<file path="config.mk">
export PLATFORM = asap7
export DESIGN_NAME = fetch_sequencer
export DESIGN_NICKNAME = d
export VERILOG_FILES = /design/src/rtl/fetch_sequencer.sv
export SDC_FILE = /design/constraint.sdc
export NUM_CORES = 1
export LEC_CHECK = 0
export CORE_UTILIZATION = 40
export CORNER = WC
export DETAILED_ROUTE_END_ITERATION = 10
export DONT_BUFFER_PORTS = 1
export GPL_ROUTABILITY_DRIVEN = 1
export GPL_TIMING_DRIVEN = 1
export PLACE_DENSITY = 0.59
export SYNTH_ARGS = -nofsm -noshare
export SYNTH_HDL_FRONTEND = slang
export SYNTH_SLANG_ARGS = --single-unit
</file>
<file path="constraint.sdc">
# times in ps, capacitances in fF
create_clock -name clk -period 940 [get_ports clk]
set_input_delay 0 -clock clk [delete_from_list [all_inputs] [get_ports clk]]
set_output_delay 0 -clock clk [all_outputs]
set_load 3 [all_outputs]
</file>
<file path="src/rtl/fetch_sequencer.sv">
// Program store plus PC sequencer feeding the opcode decoder.
// Burst-loaded memory; each instruction takes one FETCH and one EXEC cycle.
module fetch_sequencer #(
    parameter int         ADDR_W    = 4,
    parameter logic [7:0] HALT_WORD = 8'hFF
) (
    input  logic              clk,
    input  logic              rst_n,
    input  logic              prog_en,
    input  logic [7:0]        prog_data,
    input  logic              run,
    input  logic              bez,
    input  logic              ja,
    input  logic              zero,
    output logic [2:0]        opcode,
    output logic [4:0]        operand,
    output logic              instr_valid,
    output logic [ADDR_W-1:0] pc,
    output logic              halted,
    output logic              loading
);

    localparam int DEPTH = 1 << ADDR_W;

    typedef enum logic [2:0] {
        S_IDLE,
        S_LOAD,
        S_FETCH,
        S_EXEC,
        S_HALT
    } state_t;

    state_t            state_q, state_d;
    logic [ADDR_W-1:0] pc_q, pc_d;
    logic [ADDR_W-1:0] wr_ptr_q, wr_ptr_d;
    logic [7:0]        instr_q, instr_d;

    logic [7:0]        mem [0:DEPTH-1];
    logic              mem_we;
    logic [ADDR_W-1:0] mem_waddr;
    logic [7:0]        fetch_word;
    logic [ADDR_W-1:0] branch_target;

    assign fetch_word    = mem[pc_q];
    // Operand bits above the address width only matter as immediates.
    assign branch_target = instr_q[ADDR_W-1:0];

    always_comb begin
        state_d   = state_q;
        pc_d      = pc_q;
        wr_ptr_d  = wr_ptr_q;
        instr_d   = instr_q;
        mem_we    = 1'b0;
        mem_waddr = wr_ptr_q;
        case (state_q)
            S_IDLE: begin
                if (prog_en) begin
                    mem_we    = 1'b1;
                    mem_waddr = '0;
                    wr_ptr_d  = ADDR_W'(1);
                    state_d   = S_LOAD;
                end else if (run) begin
                    pc_d    = '0;
                    state_d = S_FETCH;
                end
            end
            S_LOAD: begin
                if (prog_en) begin
                    mem_we   = 1'b1;
                    wr_ptr_d = wr_ptr_q + ADDR_W'(1);
                end else begin
                    state_d = S_IDLE;
                end
            end
            S_FETCH: begin
                instr_d = fetch_word;
                state_d = (fetch_word == HALT_WORD) ? S_HALT : S_EXEC;
            end
            S_EXEC: begin
                if (ja || (bez && zero)) begin
                    pc_d = branch_target;
                end else begin
                    pc_d = pc_q + ADDR_W'(1);
                end
                state_d = run ? S_FETCH : S_IDLE;
            end
            S_HALT: begin
                if (!run) begin
                    state_d = S_IDLE;
                end
            end
            default: state_d = S_IDLE;
        endcase
    end

    always_ff @(posedge clk or negedge rst_n) begin
        if (!rst_n) begin
            state_q  <= S_IDLE;
            pc_q     <= '0;
            wr_ptr_q <= '0;
            instr_q  <= HALT_WORD;
        end else begin
            state_q  <= state_d;
            pc_q     <= pc_d;
            wr_ptr_q <= wr_ptr_d;
            instr_q  <= instr_d;
        end
    end

    // Program contents deliberately survive reset.
    always_ff @(posedge clk) begin
        if (mem_we) begin
            mem[mem_waddr] <= prog_data;
        end
    end

    assign instr_valid = (state_q == S_EXEC);
    assign opcode      = instr_valid ? instr_q[7:5] : 3'b111;
    assign operand     = instr_q[4:0];
    assign pc          = pc_q;
    assign halted      = (state_q == S_HALT);
    assign loading     = (state_q == S_LOAD);

endmodule

</file>
Word-level counts from Yosys, hierarchy flattened
Memory sizes are Yosys's and may differ from the RTL's.
Index checks and enable logic that the tools add are counted.
{ "word_totals": {"regBits": 19, "mem_bits_rw": 128, "input_bits": 15, "word_cells": 49, "mem_count": 1} }
{ "memory_table": {"columns": ["memory", "depth", "width", "read_ports", "rd_ports_with_merged_regs", "write_ports", "line_no", "rtl"], "rows": [
  ["mem", 16, 8, 1, 0, 1, "38", "logic [7:0] mem [0:DEPTH-1];"]
]} }
{ "classes": {"addsub": 2, "eq_ne": 12, "muxes": 21, "reduce_logical": 9} }
{ "op_table": {"columns": ["cell", "count"], "rows": [
  ["$mux 4", 7],
  ["$mux 3", 6],
  ["$pmux 4 s2", 2],
  ["$pmux 3 s5", 1],
  ["$ne 2x2->1 const B", 6],
  ["$reduce_and 3->1", 3],
  ["$add 4x1->4 const B", 2],
  ["$eq 8x8->1 const B", 1],
  ["$eq 3x2->1 const B", 2],
  ["$mux 1", 4],
  ["$reduce_bool 2->1", 2],
  ["$eq 3x1->1 const B", 1],
  ["$eq 3x3->1 const B", 1],
  ["$logic_not 3->1", 1],
  ["$ne 3x3->1 const B", 1],
  ["$mux 2", 1],
  ["$reduce_or 2->1", 1],
  ["$logic_and 1x1->1", 1],
  ["$logic_or 1x1->1", 1]
]} }

Depth between registers and ports, before layout
{ "depth": {"ltp_word": 5, "ltp_mapped": 10, "mapped_depth_nobuf": 7} }

Worst setup path after synthesis
Ideal clock, no wire load.
{ "synth_timing": {"path_kind": "register -> register", "start": "register state_q[1]", "end": "memory mem[1][6]", "t_arrival_ps": 473.9, "path_slack_ps": 437.8, "stages_incl_launch_ff": 10, "n_path_buf": 3, "synth_period_minus_slack_ps": 502.2, "path_cell_list": "DFFASRHQNx1 -> INVx1 -> OR3x1 -> BUFx3 -> OR3x1 -> OR3x1 -> BUFx2 -> BUFx3 -> NAND2x1 -> OA21x2"} }
{ "synth_between": {"elab_chain_cells": 5, "elab_cells_between_ends": 7, "classes_between": "1 x eq/ne; 4 x mux; 2 x reduce/logical"} }
{ "synth_lines": {"columns": ["item", "line_no", "rtl"], "rows": [
  ["start, declared", "33", "state_t state_q, state_d;"],
  ["start signal, assigned", "103", "state_q <= state_d;"],
  ["$eq 3x1->1 or $logic_not 3->1 (tied branches)", "55", "case (state_q)"],
  ["$reduce_or 2->1 (no source line)", null, null],
  ["$mux 1", null, null],
  ["$mux 1", "112", "if (mem_we) begin"],
  ["$mux 1 (implied by the code)", "113", "mem[mem_waddr] <= prog_data;"],
  ["end, declared", "38", null]
]} }
Several ways; a longest one is shown, not always the timed one.

Worst setup path after layout
{ "layout_timing": {"start": "register pc_q[2] (netlist: pc[2])", "end": "register state_q[2]"} }
{ "layout_between": {"elab_chain_cells": 4} }
{ "layout_lines": {"columns": ["item", "line_no", "rtl"], "rows": [
  ["start, declared", "34", "logic [ADDR_W-1:0] pc_q, pc_d;"],
  ["start signal, assigned", "104", "pc_q <= pc_d;"],
  ["$mem_v2 16x8", null, null],
  ["$eq 8x8->1", "77", "state_d = (fetch_word == HALT_WORD) ? S_HALT : S_EXEC;"],
  ["$mux 3", "77", null],
  ["$pmux 3 s5", "55", null]
]} }
No other way between the ends.
A chain may end at the register's enable or synchronous reset.

==> metrics.txt <==
vias in the first global route 6334; Core Rows slightly below 60; die width around 18 microns; sequential area share after synthesis 0.429; cell count after synthesis 782; synth unique cells 35; Critical R2R Capture state_q[2]; GRT Residual Overflow 0; post-route ant nets 0; syn_area_per_cell between 0.1 and 0.15 sq um; max frequency approximately 1.5 GHz; hold crit path type in2reg; setup violators final 0; CP startpoint kind flip-flop; Routed WL per cell roughly 2.2 microns; share of layout cells above drive strength 1 0.356; post-CTS setup buffer count 0; final wirelength around 2100 microns; Die Height ~18 microns; Detailed Place HPWL between 1000 and 1500 microns; maximum vdd ir drop 4530 uV; r2r setup slk roughly 270 ps; status finished, final reports clean; Storage cell area 44.5 sq um; Num CTS Buffers 17; Total GRT Usage 0.0795; Resized cells post-CTS 0; shortest period the worst path allows about 670 ps; Initial DRT Pass Iterations 4; H-tree depth 4; first-pass GRT wire length 3280 microns; Worst Hold Launch prog_data[0]; list of most frequent post-synthesis cells DFFHQNx1 (128), NAND2x1 (100), AO21x1 (99); Root Driver BUFx4; PwrDens about 6300 mW/mm^2; Setup WS pre-CTS just over 300 ps; CTS tree done; Core ar. between 200 and 300 sq um; WP data arrival about 770 ps; most frequent cell after synthesis DFFHQNx1; die area roughly 330 sq um; GP Congestion 0.579; Initial Utilization 0.407; Yosys top cell by area DFFHQNx1; Multi-input gate area approximately 52 sq um; Yosys top cell area share 0.359; Worst-path clk slew about 24 ps; worst hold path depth 4; vias ~6.9k; reg2reg start pc[2]; top cells by area, synth DFFHQNx1 (36%), NAND2x1 (8.4%), AO21x1 (8.3%); maximum fanout along the worst path 14; crit end category flip-flop; wire length on M4 roughly 140 microns; diode count 0; 1st-iter DRT viols ~160; Detail Route M3 WL 1070 microns; yosys warns 1; worst endpoint required time 1037 ps; CTS max path bufs 2; worst r2r path cells 8; hold worst-path end mem[14][0]; # IOs 30; drt drc 0; P&R area growth vs syn 9.25%; Slew headroom 0.154; pin count of the biggest net entering global routing 64; setup_tns 0 ps; Max Slew Vio Count 0; synthesized area between 100 and 150 sq um; fin worst setup slack 271 ps; actual slew at the worst max-slew pin around 270 ps; worst skew pair latency about 130 ps; port buffer count 0; Static Leak around 1.3 uW; Top FF cell, synth DFFHQNx1; Seq cells post-synth around 150; M2 wire length 870 microns; crit share post-route 0.711; Setup CP Type reg2reg; Post-synth ARST share 0.129; nets@finish around 840; maxcap violations 0; final hold vios 0; Fillers 1184; CTS sink cnt between 100 and 150; unrepaired setup endpoints after global routing no; Worst Clk Skew 8.24 ps; vias per cell between 7 and 8
## state kept, by name, indices dropped and copies added (netlist names)
name / count
mem: 128
instr_q: 8
pc: 4
wr_ptr_q: 4
state_q: 3
## per-stage QoR
step                cell area (sq um)  power [uW]   util  hold WS, ps  std cells
finish                            114         718  0.444         2.52        958
floorplan                         105         548      -        -42.8        800
global placement                  103         564  0.402        -40.8        850
global route                      114         742  0.444       0.0222        958
CTS                               113         720  0.444       0.0736        956
detailed placement                103         566  0.402        -41.0        850
## timing repair
item,in CTS,in global routing
endpoints found under the setup margin,0,0
hold endpoints to repair,158,14
hold buffers,74,2
## worst max-delay path, stage by stage, from the launching register on
cell and delay (ps):
DFFASRHQNx1 152, INVx1 127, AND2x2 80, AO22x1 46, OR3x1 50, OR5x1 80, AO211x2 47, OAI21x1 20
BUFx2 35
## logic make-up (layout without fill, tap and decap cells)
logic type             count (synthesis)  in the layout  share of synthesized area
AO/OA/AOI/OAI                        264            264                      0.274
flip-flops                           147            147                      0.429
other                                  1             19                   0.000421
AND/OR/NAND/NOR                      265            265                      0.226
buffers and inverters                105            145                     0.0707
## report_power, final
group	switching [uW]	internal (uW)
Combinational	128	159
Sequential	45.6	243
Clock	58.2	83.0
## layout by cell type, fill, tap and decap left out, drive strengths merged
cell type and instances:
DFFHQN 128, BUF 103, NAND2 100, AO21 99
OA21 80, NOR2 66, AND2 53, INV 42
OA211 30, OR3 19, DFFASRHQN 19, TIEHI 19
AOI21 11, OR2 10, AO22 10, AO211 9
AND3 8, OAI21 8, AO221 7, AO32 4
OR5 3, AND4 3, AOI211 2, OR4 2
OAI22 2, AO33 1, OA31 1, NOR3 1
## worst max-delay path by stage
stage	slack [ps]	cells past startpoint	from	end
2_1_floorplan	438	9	state_q[1]	mem[1][6]
3_3_place_gp	312	7	pc[2]	state_q[1]
3_5_place_dp	303	7	pc[2]	state_q[1]
4_1_cts	276	8	pc[2]	state_q[1]
5_1_grt	244	8	pc[2]	state_q[2]
6_report	271	8	pc[2]	state_q[2]
## cell type report
type / count / area share
Clock buffer: 24 / 0.0406
Sequential cell: 147 / 0.392
Tie cell: 19 / 0.00732
Tap cell: 118 / 0.0303
Clock inverter: 8 / 0.00681
Timing Repair Buffer: 79 / 0.0511
Multi-Input combinational cell: 529 / 0.458
Inverter: 34 / 0.0136
## layer usage
metal	share of wire	global-route usage	vias to the layer above
M1	-	-	2712
M2	0.41	0.184	3829
M3	0.50	0.166	311
M4	0.068	0.0187	35
M5	0.018	0.0183	0
M6	0	0	0
M7	0	0	-
Note: power is estimated with default switching activity, not from simulation.
